--- config.mk ---
export PLATFORM = asap7
export DESIGN_NAME = pipeline_feeder
export DESIGN_NICKNAME = d
export VERILOG_FILES = /design/src/rtl/pipeline_feeder.sv
export SDC_FILE = /design/constraint.sdc
export NUM_CORES = 1
export LEC_CHECK = 0
export ABC_CLOCK_PERIOD_IN_PS = 440
export BUFFER_PORTS_ARGS = -buffer_cell BUFx2_ASAP7_75t_R
export CAP_MARGIN = 15
export CORE_AREA = 0.8 0.8 26.8 27
export CORNER = TC
export CTS_CLUSTER_SIZE = 8
export DETAILED_ROUTE_END_ITERATION = 6
export DIE_AREA = 0 0 27.6 27.8
export PLACE_DENSITY_LB_ADDON = 0.2
export SLEW_MARGIN = 20
export SYNTH_ARGS = -nofsm -noshare
export SYNTH_HDL_FRONTEND = slang
export SYNTH_SLANG_ARGS = --single-unit
--- constraint.sdc ---
# times in ps, capacitances in fF
create_clock -name clk -period 440 [get_ports clk]
set_input_delay 88 -clock clk [delete_from_list [all_inputs] [get_ports clk]]
set_output_delay 88 -clock clk [all_outputs]
set_load 5 [all_outputs]
--- src/rtl/pipeline_feeder.sv ---
// pipeline_feeder: streams upstream bots into fullPipeline with round-robin slot indices,
// tags each slot readout with the sequence number it completes, then drains and flushes.
module pipeline_feeder #(
    parameter int ADDR_WIDTH     = 2,
    parameter int FULL_THRESHOLD = 20,
    parameter int READ_LATENCY   = 3,
    parameter int DRAIN_CYCLES   = 64
) (
    input  logic                  clk,
    input  logic                  rst,
    input  logic                  start,
    input  logic [31:0]           botCount,
    input  logic [127:0]          botIn,
    input  logic [5:0]            botInPermutations,
    input  logic                  botInValid,
    output logic                  botInReady,
    output logic [127:0]          bot,
    output logic [ADDR_WIDTH-1:0] botIndex,
    output logic                  isBotValid,
    output logic [5:0]            validBotPermutations,
    input  logic [4:0]            fifoFullness,
    input  logic [37:0]           summedDataIn,
    input  logic [2:0]            pcoeffCountIn,
    output logic                  resultValid,
    output logic [31:0]           resultSeq,
    output logic [37:0]           resultSum,
    output logic [2:0]            resultPcoeffCount,
    output logic                  busy,
    output logic                  done
);

    localparam int SLOTS = 2 ** ADDR_WIDTH;
    localparam logic [ADDR_WIDTH:0] FLUSH_LAST = (ADDR_WIDTH + 1)'(SLOTS - 1);

    typedef enum logic [2:0] {
        IDLE    = 3'd0,
        STREAM  = 3'd1,
        DRAIN   = 3'd2,
        FLUSH   = 3'd3,
        WAIT_RD = 3'd4
    } state_t;

    state_t                state;
    state_t                nextState;
    logic [31:0]           seq;
    logic [31:0]           botCountReg;
    logic [15:0]           drainCnt;
    logic [ADDR_WIDTH:0]   flushCnt;
    logic [7:0]            waitCnt;
    logic                  fire;
    logic                  issue;
    logic                  tagHit;

    logic                  tagValid [0:READ_LATENCY];
    logic [31:0]           tagSeq   [0:READ_LATENCY];

    // NOTE: sequential state uses non-blocking assignments so every register samples
    // the pre-edge values of its neighbours, independent of process ordering.
    always_ff @(posedge clk) begin
        if (rst) state <= IDLE;
        else     state <= nextState;
    end

    // NOTE: every always_comb output gets a default first, so no path can infer a latch.
    always_comb begin
        nextState = state;
        case (state)
            IDLE:    if (start) nextState = STREAM;
            STREAM:  if (seq == botCountReg) nextState = DRAIN;
            DRAIN:   if (fifoFullness == 5'd0 && drainCnt == 16'(DRAIN_CYCLES - 1)) nextState = FLUSH;
            FLUSH:   if (flushCnt == FLUSH_LAST) nextState = WAIT_RD;
            WAIT_RD: if (waitCnt == 8'(READ_LATENCY)) nextState = IDLE;
            default: nextState = IDLE;
        endcase
    end

    always_comb begin
        botInReady = (state == STREAM) && (seq < botCountReg)
                     && (32'(fifoFullness) < FULL_THRESHOLD);
        fire       = botInValid && botInReady;
        issue      = (state == FLUSH) || ((state == STREAM) && fire);
        busy       = (state != IDLE);
        // A read of slot n mod SLOTS completes bot n-SLOTS, if that bot belongs to this run.
        tagHit     = (seq >= 32'(SLOTS)) && ((seq - 32'(SLOTS)) < botCountReg);
    end

    always_ff @(posedge clk) begin
        if (rst) begin
            seq         <= '0;
            botCountReg <= '0;
            drainCnt    <= '0;
            flushCnt    <= '0;
            waitCnt     <= '0;
            done        <= 1'b0;
        end else begin
            if (state == IDLE && start) begin
                seq         <= '0;
                botCountReg <= botCount;
            end else if (issue) begin
                seq <= seq + 32'd1;
            end
            drainCnt <= (state == DRAIN && fifoFullness == 5'd0) ? drainCnt + 16'd1 : '0;
            flushCnt <= (state == FLUSH) ? flushCnt + 1'b1 : '0;
            waitCnt  <= (state == WAIT_RD) ? waitCnt + 8'd1 : '0;
            done     <= (state == WAIT_RD) && (waitCnt == 8'(READ_LATENCY));
        end
    end

    always_ff @(posedge clk) begin
        if (rst) begin
            bot                  <= '0;
            botIndex             <= '0;
            isBotValid           <= 1'b0;
            validBotPermutations <= '0;
        end else begin
            isBotValid           <= issue;
            validBotPermutations <= (state == STREAM && fire) ? botInPermutations : 6'd0;
            if (issue) botIndex <= seq[ADDR_WIDTH-1:0];
            if (state == STREAM && fire) bot <= botIn;
        end
    end

    // NOTE: the tag delay line is reset, not just its valid bits' consumers, so a run
    // aborted by rst can never surface a stale tag as a result.
    always_ff @(posedge clk) begin
        if (rst) begin
            for (int k = 0; k <= READ_LATENCY; k++) begin
                tagValid[k] <= 1'b0;
                tagSeq[k]   <= '0;
            end
            resultValid       <= 1'b0;
            resultSeq         <= '0;
            resultSum         <= '0;
            resultPcoeffCount <= '0;
        end else begin
            tagValid[0] <= issue && tagHit;
            tagSeq[0]   <= seq - 32'(SLOTS);
            for (int k = 1; k <= READ_LATENCY; k++) begin
                tagValid[k] <= tagValid[k-1];
                tagSeq[k]   <= tagSeq[k-1];
            end
            resultValid <= tagValid[READ_LATENCY];
            if (tagValid[READ_LATENCY]) begin
                resultSeq         <= tagSeq[READ_LATENCY];
                resultSum         <= summedDataIn;
                resultPcoeffCount <= pcoeffCountIn;
            end
        end
    end

endmodule

* Word-level counts from Yosys, hierarchy flattened
Memories as Yosys holds them, arrays and structs flattened. A register that Yosys moved wholly into a read port is not among the register bits.
Cells that the tools add are included.
** Cells by class
- $add $sub $neg :: 5
- Order comparisons :: 4
- Equal/unequal tests :: 13
- Mux-type cells :: 17
- Bitwise gates (word level) :: 12
- Reduce and logical (&&, ||, !) cells :: 20
** Operators by type and width (number)
- 32-bit two-way mux :: 4
- 32-bit less-than comparator :: 2
- 32-bit by 1-bit adder with 32-bit output (second input constant) :: 1
- 32-bit equality test :: 1
- 32-bit by 3-bit >= comparator with 1-bit output (second input constant) :: 1
- 32-bit by 3-bit subtractor with 32-bit output (second input constant) :: 1
- 16-bit by 1-bit adder with 16-bit output (second input constant) :: 1
- 16-bit by 6-bit equality test with 1-bit output (second input constant) :: 1
- 3-bit two-way mux :: 5
- 3-bit one-hot mux with 5 select lines :: 1
- 1-bit logical AND :: 10
- 2-bit != test (second input constant) :: 5
- 2-bit OR reduction :: 5
- 3-bit by 2-bit equality test with 1-bit output (second input constant) :: 3
- 8-bit by 1-bit adder with 8-bit output (second input constant) :: 1
- 8-bit by 2-bit equality test with 1-bit output (second input constant) :: 1
- 1-bit bitwise OR :: 8
- 1-bit two-way mux :: 7
- 5-bit logical NOT :: 1
- 5-bit less-than comparator (second input constant) :: 1
- 5-bit AND reduction :: 1
- 1-bit inverter :: 4
- 3-bit by 1-bit adder with 3-bit output (second input constant) :: 1
- 3-bit by 1-bit equality test with 1-bit output (second input constant) :: 1
- other kinds (4) :: 4
** Storage, ports and cells
- Register bits :: 274
- Bits in writable memories :: 132
- Memories kept :: 2
** Memories
- tagSeq :: depth 4, bits a word 32, read ports 4, clocked after Yosys merged registers in 1, wr ports 4, RTL line 55 : logic [31:0] tagSeq [0:READ_LATENCY];
- tagValid :: depth 4, bits a word 1, read ports 4, clocked after Yosys merged registers in 0, wr ports 4, RTL line 54 : logic tagValid [0:READ_LATENCY];

* Depth between registers and ports, before layout
Gate-level depths: netlist (run 1).
- Word-level depth :: 8
- Gate-level depth with buffers :: 11
- Depth with buffers taken out :: 9

* Worst setup path after synthesis (run 1)
OpenSTA, ideal clock, no wires.
- Path kind :: reg-to-reg
- Start :: register seq[3]
- End :: memory tagValid[0][0]
- Setup time :: 5.7 ps
- Data arrival time :: 438.3 ps
- Slack :: -4.0 ps
- Stages on the path, launching flop included :: 11
- Path buffers :: 1
- Clock period less this slack :: 444.0 ps
- Cells stage by stage :: DFFHQNx1 BUFx2 AND5x1 AND3x1 AND2x2 AND4x1 XNOR2x2 OR4x1 OR5x1 OA221x2 OA21x2
** RTL lines
- start, declared :: RTL line 45 : logic [31:0] seq;
- start signal, assigned :: RTL line 100 : seq <= seq + 32'd1;
- end, declared :: RTL line 54

* Worst setup path in the final report (run 1)
- Start :: register seq[3]
- End :: output botInReady
** On the way
- Word-level cells in the longest chain between the ends :: 3
** Ends and longest elaborated chain
- 32-bit less-than comparator :: RTL line 78 : botInReady = (state == STREAM) && (seq < botCountReg)
- 1-bit logical AND :: RTL line 78
- 1-bit logical AND :: RTL line 79 : && (32'(fifoFullness) < FULL_THRESHOLD);
- end, declared :: RTL line 16 : output logic botInReady,
Every way passes these cells.

==> results.md, run 1 <==
* Share of cells above drive strength 1 at 46.4%
* Total number of nets in the final design at 2714
* Remaining antenna violation count after routing at 0
* Area overhead of the layout relative to synthesis at 27.1%
* Fin. max-slew vios at 0
* Netlist area before placement at 267 um^2
* Placed wire-length estimate after detailed placement at 4400 um
* TritonCTS sink count at 438
* Most frequent cell after synthesis: DFFHQNx1
* Power density over cell area at 10800 mW/mm^2
* Post-Synthesis Net Count at 2191
* Number of storage elements in the synthesis netlist at 438
* Kind of capture point of the worst setup path: output port
* RSZ-0062 raised after global routing: true
* Number of buffers created by CTS at 60
* Async set-reset flop share out of synthesis at 0%
* Clock insertion delay at the later pin of the skew report at 107 ps
* Critical path startpoint category: register
* Reported leakage power at 361 nW
* Min Clock Period, post-route at 477 ps
* Maximum fanout along the worst path at 4
* Site row count at 97
* Peak-usage layer in the global routing report: M2
* Horizontal die dimension at 27.6 um
* Pin count of the biggest net entering global routing at 126
* Outcome: finished with violations
* Path category of the worst min-delay check: in2reg
* Length of routed wiring on M2 at 2410 um
* Part of the Yosys area used for sequential elements at 47.8%
* Final total negative setup slack at -474 ps
* Gate count after technology mapping at 1975
* Crit path required time at 352 ps
* Root cell of the clock tree: BUFx8
* Clock tree from TritonCTS: built
* Final worst-path setup slack at -36.9 ps
* Starting Density at 39.3%
* Routed M3 length at 2710 um
* Congestion Overflow GR at 0
* Number of distinct library cell variants in the gate-level netlist after synthesis at 39
* Pin slew with the least headroom to its limit at 212 ps
* Clk_skew at 12.7 ps
* Quantity of I/O buffers inserted on ports at 429
* Maximum Capacitance Violations at 0
* Ports placed on the boundary at 430
* Detailed-route DRC error count at 0
* Achievable clock frequency at 2.10 GHz
* Number of H-tree branching levels at 2
* Sequential power share at 38.8%
* First-iteration detailed-routing DRC count at 535
* GPL Wtd Cong at 0.576
* M4 Track Usage GR at 3.42%
* M3 usage at 16.7%
* Part of the power in combinational logic at 21.8%
* Yosys warning total at 1
* Internal Dissipation at 2.68 mW
* Number of optimization iterations in the first detailed-route pass at 4
* Vert. Die Dim at 27.8 um
* Area of the core at 680 um^2
* Number of diodes at 0
* Overall fraction of global-route tracks in use at 9.03%
* Detailed-route wire length per cell at 2.23 um
* Buffer depth of the longest clock path at 3
* M4 routed wirelength at 601 um
* Most used DFF post-synth: DFFHQNx1
* Fraction of post-synthesis cell area in the top cell type by area at 47.8%
* IR Drop Worst-Case VDD at 4730 uV
* Library cell with the largest summed area after synthesis: DFFHQNx1
* Die area at 767 um^2
* Sw Ratio at 27.1%
* Vias per cell at 6.71
* Cell Area, Placed at 307 um^2
* First-pass GRT wire length at 8980 um
* Signal arrival time at the worst endpoint at 389 ps
* Core occupancy in the finished layout at 49.9%
* Reg clk slew, reported paths at 11 ps
* GR M2 Demand/Resource at 20.8%
* Via count of the first global-routing pass at 17.3k
* Clock group share of total power at 39.4%
* Syn Area/Cell at 0.135 um^2
* Number of failing setup endpoints in the final timing report at 65
* Top post-synthesis cells by area: DFFHQNx1 (48%), OA211x2 (11%), NAND2x1 (8.3%)
* Failing checks: negative setup slack
* Final Hold Violating Endpoints at 0
* Switch Pwr at 0.994 mW
* Total detailed-routing wirelength at 6150 um
* Most frequent cells after synthesis: DFFHQNx1 (438), INVx1 (304), NAND2x1 (254)
* Crit Path Class: reg2out
* Post-route cell area at 340 um^2
* Normalized max-slew margin at 33.9%
* Via count at 18.5k
* Share of the clock period used by the worst path after layout at 108%
## registers in the layout (all words and copies together) (netlist names)
name and cells:
bot 128, botCountReg 32, botIndex 2, done 1
drainCnt 16, flushCnt 3, isBotValid 1, resultPcoeffCount 3
resultSeq 32, resultSum 38, resultValid 1, seq 32
state 3, tagSeq 128, tagValid 4, validBotPermutations 6
waitCnt 8
## cells in the final DEF (no fill, tap or decap), types with 6 or more instances in the layout
cell      instances
BUFx2           446
DFFHQNx1        436
INVx1           302
OA211x2         250
NAND2x1         225
NOR2x1          119
BUFx3           110
XNOR2x2          70
AND2x2           64
BUFx16f          61
AND3x1           56
AO21x1           47
OR3x1            32
NAND2x2          29
OAI21x1          27
AND4x1           23
OR2x2            20
BUFx6f           19
BUFx12f          15
AO22x1           13
OA21x2           13
AND5x1           13
OR4x1            13
XOR2x2           11
AOI21x1           9
MAJx2             8
AO221x1           6
BUFx8             6
BUFx4f            6
## power groups by stage
stage	clock network, mW	registers (mW)	logic (mW)
global route	1.51	1.43	0.835
floorplan	0	1.45	0.535
CTS	1.47	1.42	0.729
global placement	0	1.45	0.706
detailed placement	0	1.45	0.712
finish	1.45	1.43	0.800
## metrics by stage
step | cells | setup WS (ps) | power (mW) | hold slack, ps
after detailed placement | 2625 | 1.57 | 2.16 | 48.8
final | 2756 | -36.9 | 3.67 | 13.3
after floorplan | 1975 | 5.74 | 1.98 | 48.9
after global routing | 2756 | -51.0 | 3.78 | 4.15
after global placement | 2625 | 8.66 | 2.16 | 48.9
after CTS | 2719 | -45.4 | 3.62 | 4.93
## final timing paths
kind / endpoint / slack, ps / start / depth (start not counted)
setup reg to reg: bot[52] / -14 / seq[3] / 14
hold reg to reg: tagSeq[1][12] / 40 / tagSeq[0][12] / 1
setup / recovery: botInReady / -37 / seq[3] / 8
hold / removal: bot[127] / 13 / botIn[127] / 2
## cell type report
cell class,count,area [um^2]
Multi-Input combinational cell,1100,119
Clock buffer,74,19.6
Timing Repair Buffer,594,51.9
Inverter,304,13.4
Tap cell,243,7.09
Fill cell,3354,341
Sequential cell,438,128
Clock inverter,3,0.846
## routing by layer
metal  part of all wire [%]  vias to the layer above
M4                      9.8                      383
M5                      6.9                        2
M3                       44                     1048
M7                        0                        -
M1                        -                     7496
M2                       39                     9559
M6                        0                        0
## cells by family after synthesis
family                   synth area share [%]
buffers and inverters                    8.66
AND/OR/NAND/NOR                          20.6
AO/OA/AOI/OAI                            17.6
adder cells (fa/ha/maj)                 0.393
flip-flops                               47.8
XOR/XNOR                                 4.93
## worst max-delay path: stages, from the launching register on
cell	delay, ps
DFFHQNx1	58
BUFx6f	23
XNOR2x2	34
AND2x2	20
AO32x1	28
AO32x1	31
AO222x2	44
AOI21x1	18
BUFx3	27
## timing repair
action	in CTS	in global routing
pin swaps	10	14
gates resized for setup	14	78
hold endpoints to repair	6	0
hold buffers	6	0
gates cloned	0	18
setup endpoints to repair	25	123
setup buffers	11	21
Power figures use the tool's default switching activity.
==> run 2: changes to the inputs <==
==> constraint.sdc (replaced) <==
# times in ps, capacitances in fF
create_clock -name clk -period 440 [get_ports clk]
set_input_delay 88 -clock clk [delete_from_list [all_inputs] [get_ports clk]]
set_output_delay 88 -clock clk [all_outputs]
set_load 10 [all_outputs]
==> results.md, run 2 (synthesized netlist as in run 1, its figures left out) <==
* Outcome: finished with violations (unchanged)
* Failing checks: negative setup slack (unchanged)
* Remaining antenna violation count after routing at 0 (unchanged)
* Final total negative setup slack at -723 ps (was -474 ps)
* Detailed-route wire length per cell at 2.27 um (was 2.23 um)
* First-pass GRT wire length at 8960 um (was 8980 um)
* Buffer depth of the longest clock path at 3 (unchanged)
* Share of cells above drive strength 1 at 47.7% (was 46.4%)
* Cell Area, Placed at 307 um^2 (unchanged)
* IR Drop Worst-Case VDD at 5390 uV (was 4730 uV)
* Count of buffer and inverter cells on the critical path at 2 (unchanged)
* Most common library cell in the layout ignoring fill and taps: BUFx2 (unchanged)
* Vert. Die Dim at 27.8 um (unchanged)
* Reg clk slew, reported paths at 11 ps (about the same)
* Reported leakage power at 377 nW (was 361 nW)
* Sequential power share at 37.1% (was 38.8%)
* Worst hold slack at 12.2 ps (was 13.3 ps)
* Clock insertion delay at the later pin of the skew report at 107 ps (about the same)
* Normalized max-slew margin at 17.8% (was 33.9%)
* Crit path largest cell delay at 58 ps (about the same)
* Overall fraction of global-route tracks in use at 9.02% (was 9.03%)
* Final worst-path setup slack at -44.9 ps (was -36.9 ps)
* Maximum fanout along the worst path at 4 (unchanged)
* Site row count at 97 (unchanged)
* Kind of capture point of the worst setup path: output port (unchanged)
* Clock tree from TritonCTS: built (unchanged)
* Path category of the worst min-delay check: in2reg (unchanged)
* Crit path required time at 352 ps (about the same)
* Post-route cell area at 346 um^2 (was 340 um^2)
* Area of the core at 680 um^2 (unchanged)
* Min Clock Period, post-route at 485 ps (was 477 ps)
* Largest registers ranked by flip-flop count: bot: 128 flops, tagSeq: 128 flops, resultSum: 38 flops (unchanged)
* Clock group share of total power at 38.2% (was 39.4%)
* Fin. max-slew vios at 0 (unchanged)
* Share of the clock period used by the worst path after layout at 110% (was 108%)
* Internal Dissipation at 2.73 mW (was 2.68 mW)
* Total detailed-routing wirelength at 6300 um (was 6150 um)
* Part of the power in combinational logic at 24.7% (was 21.8%)
* Achievable clock frequency at 2.06 GHz (was 2.10 GHz)
* Number of diodes at 0 (unchanged)
* RSZ-0062 raised after global routing: true (unchanged)
* M4 Track Usage GR at 3.42% (about the same)
* Maximum Capacitance Violations at 0 (unchanged)
* Placed wire-length estimate after detailed placement at 4370 um (was 4400 um)
* Worst-path cell chain: BUFx6f, XNOR2x2, AND2x2, AO32x1, AO32x1, AO222x2, AOI21x1, BUFx6f (was BUFx6f, XNOR2x2, AND2x2, AO32x1, AO32x1, AO222x2, AOI21x1, BUFx3)
* Ports placed on the boundary at 430 (unchanged)
* Clk_skew at 12.6 ps (was 12.7 ps)
* TritonCTS sink count at 438 (unchanged)
* Sw Ratio at 29.1% (was 27.1%)
* Root cell of the clock tree: BUFx8 (unchanged)
* Area overhead of the layout relative to synthesis at 29.3% (was 27.1%)
* Horizontal die dimension at 27.6 um (unchanged)
* Pin count of the biggest net entering global routing at 126 (unchanged)
* Detailed-route DRC error count at 0 (unchanged)
* Critical path startpoint category: register (unchanged)
* Number of fillers in the final layout at 3309 (was 3354)
* First-iteration detailed-routing DRC count at 529 (was 535)
* Peak-usage layer in the global routing report: M2 (unchanged)
* Quantity of I/O buffers inserted on ports at 429 (unchanged)
* Critical-path cell with the highest stage delay: DFFHQNx1 (unchanged)
* Family with the most delay on the worst path: compound AO/OA/AOI/OAI gates (unchanged)
* Die area at 767 um^2 (unchanged)
* Number of failing setup endpoints in the final timing report at 72 (was 65)
* Final Hold Violating Endpoints at 0 (unchanged)
* Number of optimization iterations in the first detailed-route pass at 4 (unchanged)
* Top library cells by usage in the layout, fill and taps aside: BUFx2 (447), DFFHQNx1 (436), INVx1 (302) (was BUFx2 (446), DFFHQNx1 (436), INVx1 (302))
* Switch Pwr at 1.12 mW (was 0.994 mW)
* Power density over cell area at 11100 mW/mm^2 (was 10800 mW/mm^2)
* Total number of nets in the final design at 2735 (was 2714)
* Pin slew with the least headroom to its limit at 263 ps (was 212 ps)
* GR M2 Demand/Resource at 20.7% (was 20.8%)
* Vias per cell at 6.75 (was 6.71)
* Crit Path Class: reg2out (unchanged)
* M3 usage at 16.7% (about the same)
* Number of buffers created by CTS at 60 (unchanged)
* Starting Density at 39.3% (unchanged)
* Congestion Overflow GR at 0 (unchanged)
* GPL Wtd Cong at 0.580 (was 0.576)
* Signal arrival time at the worst endpoint at 397 ps (was 389 ps)
* Via count at 18.8k (was 18.5k)
* Number of H-tree branching levels at 2 (unchanged)
* Via count of the first global-routing pass at 17.3k (about the same)
-- run 2: worst reg2reg max path: stages (launching register included) --
cell and delay (ps):
DFFHQNx1 58, BUFx6f 23, XNOR2x2 34, AND2x2 21, AO32x1 29, AO32x1 30
AO222x2 46, BUFx3 21, AO211x2 36, BUFx6f 28, BUFx16f 22, BUFx12f 33
BUFx16f 22, NAND2x2 10, OA211x2 29
-- run 2: what timing repair did --
item	in CTS	in global routing
gates resized for setup	16	144
gates cloned	0	32
hold buffers	2	4
pin swaps	18	27
hold endpoints to repair	2	4
setup buffers	14	24
endpoints found under the setup margin	50	127
-- run 2: layer usage --
metal	vias to the layer above	share of wire, %	wire (um)
M1	7539	-	-
M2	9771	39	2490
M3	1060	44	2770
M4	381	9.8	617
M5	0	6.7	424
M6	0	0	0
M7	-	0	0
-- run 2: per-stage QoR --
stage,power (mW),instances,worst slack [ps],util (%)
2_1_floorplan,2.09,1975,5.74,-
3_3_place_gp,2.26,2625,8.26,45.2
3_5_place_dp,2.27,2625,2.37,45.2
4_1_cts,3.74,2719,-49.3,48.6
5_1_grt,3.95,2778,-59.3,50.8
6_report,3.84,2778,-44.9,50.8
-- run 2: path summary, 6_finish.rpt --
path / startpoint / end / slack (ps) / cells after the start
hold reg to reg: tagValid[0][2] / tagValid[0][3] / 37 / 1
setup / recovery: seq[2] / botInReady / -45 / 8
setup reg to reg: seq[2] / bot[51] / -23 / 14
hold / removal: summedDataIn[14] / resultSum[14] / 12 / 2
-- run 2: power groups by stage --
stage          clock network [mW]  logic [mW]  registers [mW]
3_3_place_gp                    0       0.814            1.45
4_1_cts                      1.49       0.836            1.42
3_5_place_dp                    0       0.819            1.45
2_1_floorplan                   0       0.641            1.45
6_report                     1.47       0.949            1.43
5_1_grt                      1.53       0.984            1.43
-- run 2: layout make-up --
type / count / area, um^2 / share of cell area [%]
Inverter: 304 / 13.4 / 3.87
Clock buffer: 76 / 20.0 / 5.78
Clock inverter: 2 / 0.933 / 0.270
Multi-Input combinational cell: 1100 / 120 / 34.7
Timing Repair Buffer: 615 / 56.6 / 16.4
Sequential cell: 438 / 128 / 37.0
Tap cell: 243 / 7.09 / 2.05
==> run 3: changes to the inputs <==
--- a/config.mk
+++ b/config.mk
@@ -8,11 +8,13 @@
 export ABC_CLOCK_PERIOD_IN_PS = 440
 export BUFFER_PORTS_ARGS = -buffer_cell BUFx2_ASAP7_75t_R
 export CAP_MARGIN = 15
-export CORE_AREA = 0.8 0.8 26.8 27
+export CELL_PAD_IN_SITES_DETAIL_PLACEMENT = 0
+export CELL_PAD_IN_SITES_GLOBAL_PLACEMENT = 2
+export CORE_AREA = 0.8 0.8 29.4 29.6
 export CORNER = TC
 export CTS_CLUSTER_SIZE = 8
 export DETAILED_ROUTE_END_ITERATION = 6
-export DIE_AREA = 0 0 27.6 27.8
+export DIE_AREA = 0 0 30.2 30.4
 export PLACE_DENSITY_LB_ADDON = 0.2
 export SLEW_MARGIN = 20
 export SYNTH_ARGS = -nofsm -noshare
==> results.md, run 3 (synthesized netlist as in run 1, its figures left out) <==
* Outcome: finished with violations (unchanged)
* Failing checks: negative setup slack (unchanged)
* Reg clk slew, reported paths at 11 ps (about the same)
* Crit path largest cell delay at 56 ps (was 58 ps)
* Number of diodes at 0 (unchanged)
* Startpoint of the worst register-to-register path: seq[2] (unchanged)
* Internal Dissipation at 2.70 mW (was 2.73 mW)
* Buffer depth of the longest clock path at 3 (unchanged)
* Via count at 18.6k (was 18.8k)
* Family with the most delay on the worst path: compound AO/OA/AOI/OAI gates (unchanged)
* Reported leakage power at 371 nW (was 377 nW)
* Reg-to-reg setup timing slack at -10 ps (was -23 ps)
* Crit path required time at 352 ps (about the same)
* Share of cells above drive strength 1 at 48.4% (was 47.7%)
* Multi-input gate area in the final layout at 122 um^2 (was 120 um^2)
* First-iteration detailed-routing DRC count at 437 (was 529)
* Achievable clock frequency at 2.02 GHz (was 2.06 GHz)
* Sequential power share at 37.4% (was 37.1%)
* Congestion Overflow GR at 0 (unchanged)
* Total power draw at 3.82 mW (was 3.84 mW)
* Top library cells by usage in the layout, fill and taps aside: BUFx2 (448), DFFHQNx1 (436), INVx1 (303) (was BUFx2 (447), DFFHQNx1 (436), INVx1 (302))
* Horizontal die dimension at 30.2 um (was 27.6 um)
* Site row count at 106 (was 97)
* Number of failing setup endpoints in the final timing report at 60 (was 72)
* Maximum Capacitance Violations at 0 (unchanged)
* First-pass GRT wire length at 9520 um (was 8960 um)
* Start point of the worst hold path: botIn[120] (was summedDataIn[14])
* Clock group share of total power at 38.2% (about the same)
* Total detailed-routing wirelength at 6650 um (was 6300 um)
* TritonCTS sink count at 438 (unchanged)
* Root cell of the clock tree: BUFx8 (unchanged)
* Worst-path cell chain: BUFx6f, XNOR2x2, AND2x4, AO32x1, AO32x1, AO222x2, BUFx3, AOI21x1, BUFx6f (was BUFx6f, XNOR2x2, AND2x2, AO32x1, AO32x1, AO222x2, AOI21x1, BUFx6f)
* Min Clock Period, post-route at 494 ps (was 485 ps)
* Die area at 918 um^2 (was 767 um^2)
* IR Drop Worst-Case VDD at 4080 uV (was 5390 uV)
* Part of the power in combinational logic at 24.5% (was 24.7%)
* Vias per cell at 6.64 (was 6.75)
* Overall fraction of global-route tracks in use at 8.18% (was 9.02%)
* R2r endpoint: bot[19] (was bot[51])
* Area overhead of the layout relative to synthesis at 29.1% (was 29.3%)
* Normalized max-slew margin at 45.4% (was 17.8%)
* Quantity of I/O buffers inserted on ports at 429 (unchanged)
* Core occupancy in the finished layout at 42.2% (was 50.8%)
* Number of H-tree branching levels at 2 (unchanged)
* Vert. Die Dim at 30.4 um (was 27.8 um)
* Remaining antenna violation count after routing at 0 (unchanged)
* Most common library cell in the layout ignoring fill and taps: BUFx2 (unchanged)
* Total number of nets in the final design at 2728 (was 2735)
* Critical path startpoint category: register (unchanged)
* Largest registers ranked by flip-flop count: bot: 128 flops, tagSeq: 128 flops, resultSum: 38 flops (unchanged)
* Crit Path Class: reg2out (unchanged)
* Pin count of the biggest net entering global routing at 113 (was 126)
* Fin. max-slew vios at 0 (unchanged)
* Number of buffers created by CTS at 60 (unchanged)
* Switch Pwr at 1.12 mW (about the same)
* Via count of the first global-routing pass at 17.2k (was 17.3k)
* Sw Ratio at 29.4% (was 29.1%)
* Critical-path cell with the highest stage delay: DFFHQNx1 (unchanged)
* Clock insertion delay at the later pin of the skew report at 107 ps (about the same)
* Ports placed on the boundary at 430 (unchanged)
* Number of cells traversed by the worst hold path at 2 (unchanged)
* Starting Density at 32.7% (was 39.3%)
* Capture endpoint of the worst hold path: bot[120] (was resultSum[14])
* Area of the core at 818 um^2 (was 680 um^2)
* Final worst-path setup slack at -54.3 ps (was -44.9 ps)
* Clock tree from TritonCTS: built (unchanged)
* RSZ-0062 raised after global routing: true (unchanged)
* Number of optimization iterations in the first detailed-route pass at 4 (unchanged)
* Power density over cell area at 11100 mW/mm^2 (about the same)
* Clk_skew at 12.9 ps (was 12.6 ps)
* Share of the clock period used by the worst path after layout at 112% (was 110%)
* Signal arrival time at the worst endpoint at 406 ps (was 397 ps)
* Sequential cell area at 128 um^2 (unchanged)
* Detailed-route DRC error count at 0 (unchanged)
* Placed wire-length estimate after detailed placement at 4740 um (was 4370 um)
* Detailed-route wire length per cell at 2.38 um (was 2.27 um)
* Final Hold Violating Endpoints at 0 (unchanged)
* Maximum fanout along the worst path at 4 (unchanged)
* GPL Wtd Cong at 0.560 (was 0.580)
* R2R depth at 14 (unchanged)
* Kind of capture point of the worst setup path: output port (unchanged)
* Number of fillers in the final layout at 4038 (was 3309)
* Count of buffer and inverter cells on the critical path at 3 (was 2)
* Path category of the worst min-delay check: in2reg (unchanged)
* Pin slew with the least headroom to its limit at 175 ps (was 263 ps)
## run 3: routing by layer
metal / routed length [um] / vias up / GRT usage (%)
M1: - / 7526 / -
M2: 2720 / 9697 / 18.8
M3: 2810 / 944 / 14.6
M4: 652 / 394 / 3.41
M5: 475 / 2 / 3.70
M6: 0 / 2 / 0
M7: 0 / - / 0
## run 3: power groups by stage
stage / sequential, mW / clock, mW / combinational, mW
finish: 1.43 / 1.46 / 0.936
global route: 1.43 / 1.53 / 0.975
floorplan: 1.45 / 0 / 0.641
CTS: 1.42 / 1.49 / 0.850
global placement: 1.45 / 0 / 0.831
detailed placement: 1.45 / 0 / 0.833
## run 3: how the worst max path moves through the flow
stage | slack (ps) | depth (start not counted) | startpoint | endpoint
after floorplan | 6 | 10 | seq[5] | seq[31]
after global placement | 10 | 9 | seq[5] | seq[31]
after detailed placement | 4 | 12 | seq[2] | bot[58]
after CTS | -66 | 9 | seq[2] | botInReady
after global routing | -72 | 9 | seq[3] | botInReady
final | -54 | 9 | seq[2] | botInReady
## run 3: repair_timing
| item | CTS | global route |
|---|---|---|
| hold endpoints to repair | 6 | 0 |
| gates resized for setup | 15 | 155 |
| hold buffers | 6 | 0 |
| setup buffers | 8 | 17 |
| gates cloned | 2 | 24 |
| pin swaps | 7 | 34 |
| endpoints found under the setup margin | 16 | 119 |
## run 3: cell type report
class                           count  share of cell area, %
Sequential cell                   438                   37.0
Multi-Input combinational cell   1100                   35.2
Timing Repair Buffer              608                   15.6
Clock buffer                       76                   5.72
Inverter                          304                   3.87
Tap cell                          266                   2.25
Clock inverter                      3                  0.279
## run 3: per-stage QoR
step | instances | TNS (ps) | instance area, um^2 | hold WS (ps) | setup WS, ps
final | 2795 | -354 | 345 | 13.0 | -54.3
after CTS | 2756 | -75.6 | 332 | 3.63 | -65.8
after floorplan | 1975 | 0 | 268 | 48.9 | 5.74
after global routing | 2795 | -1481 | 345 | 4.15 | -71.8
after global placement | 2661 | 0 | 309 | 48.7 | 10.0
after detailed placement | 2661 | 0 | 309 | 48.6 | 3.92
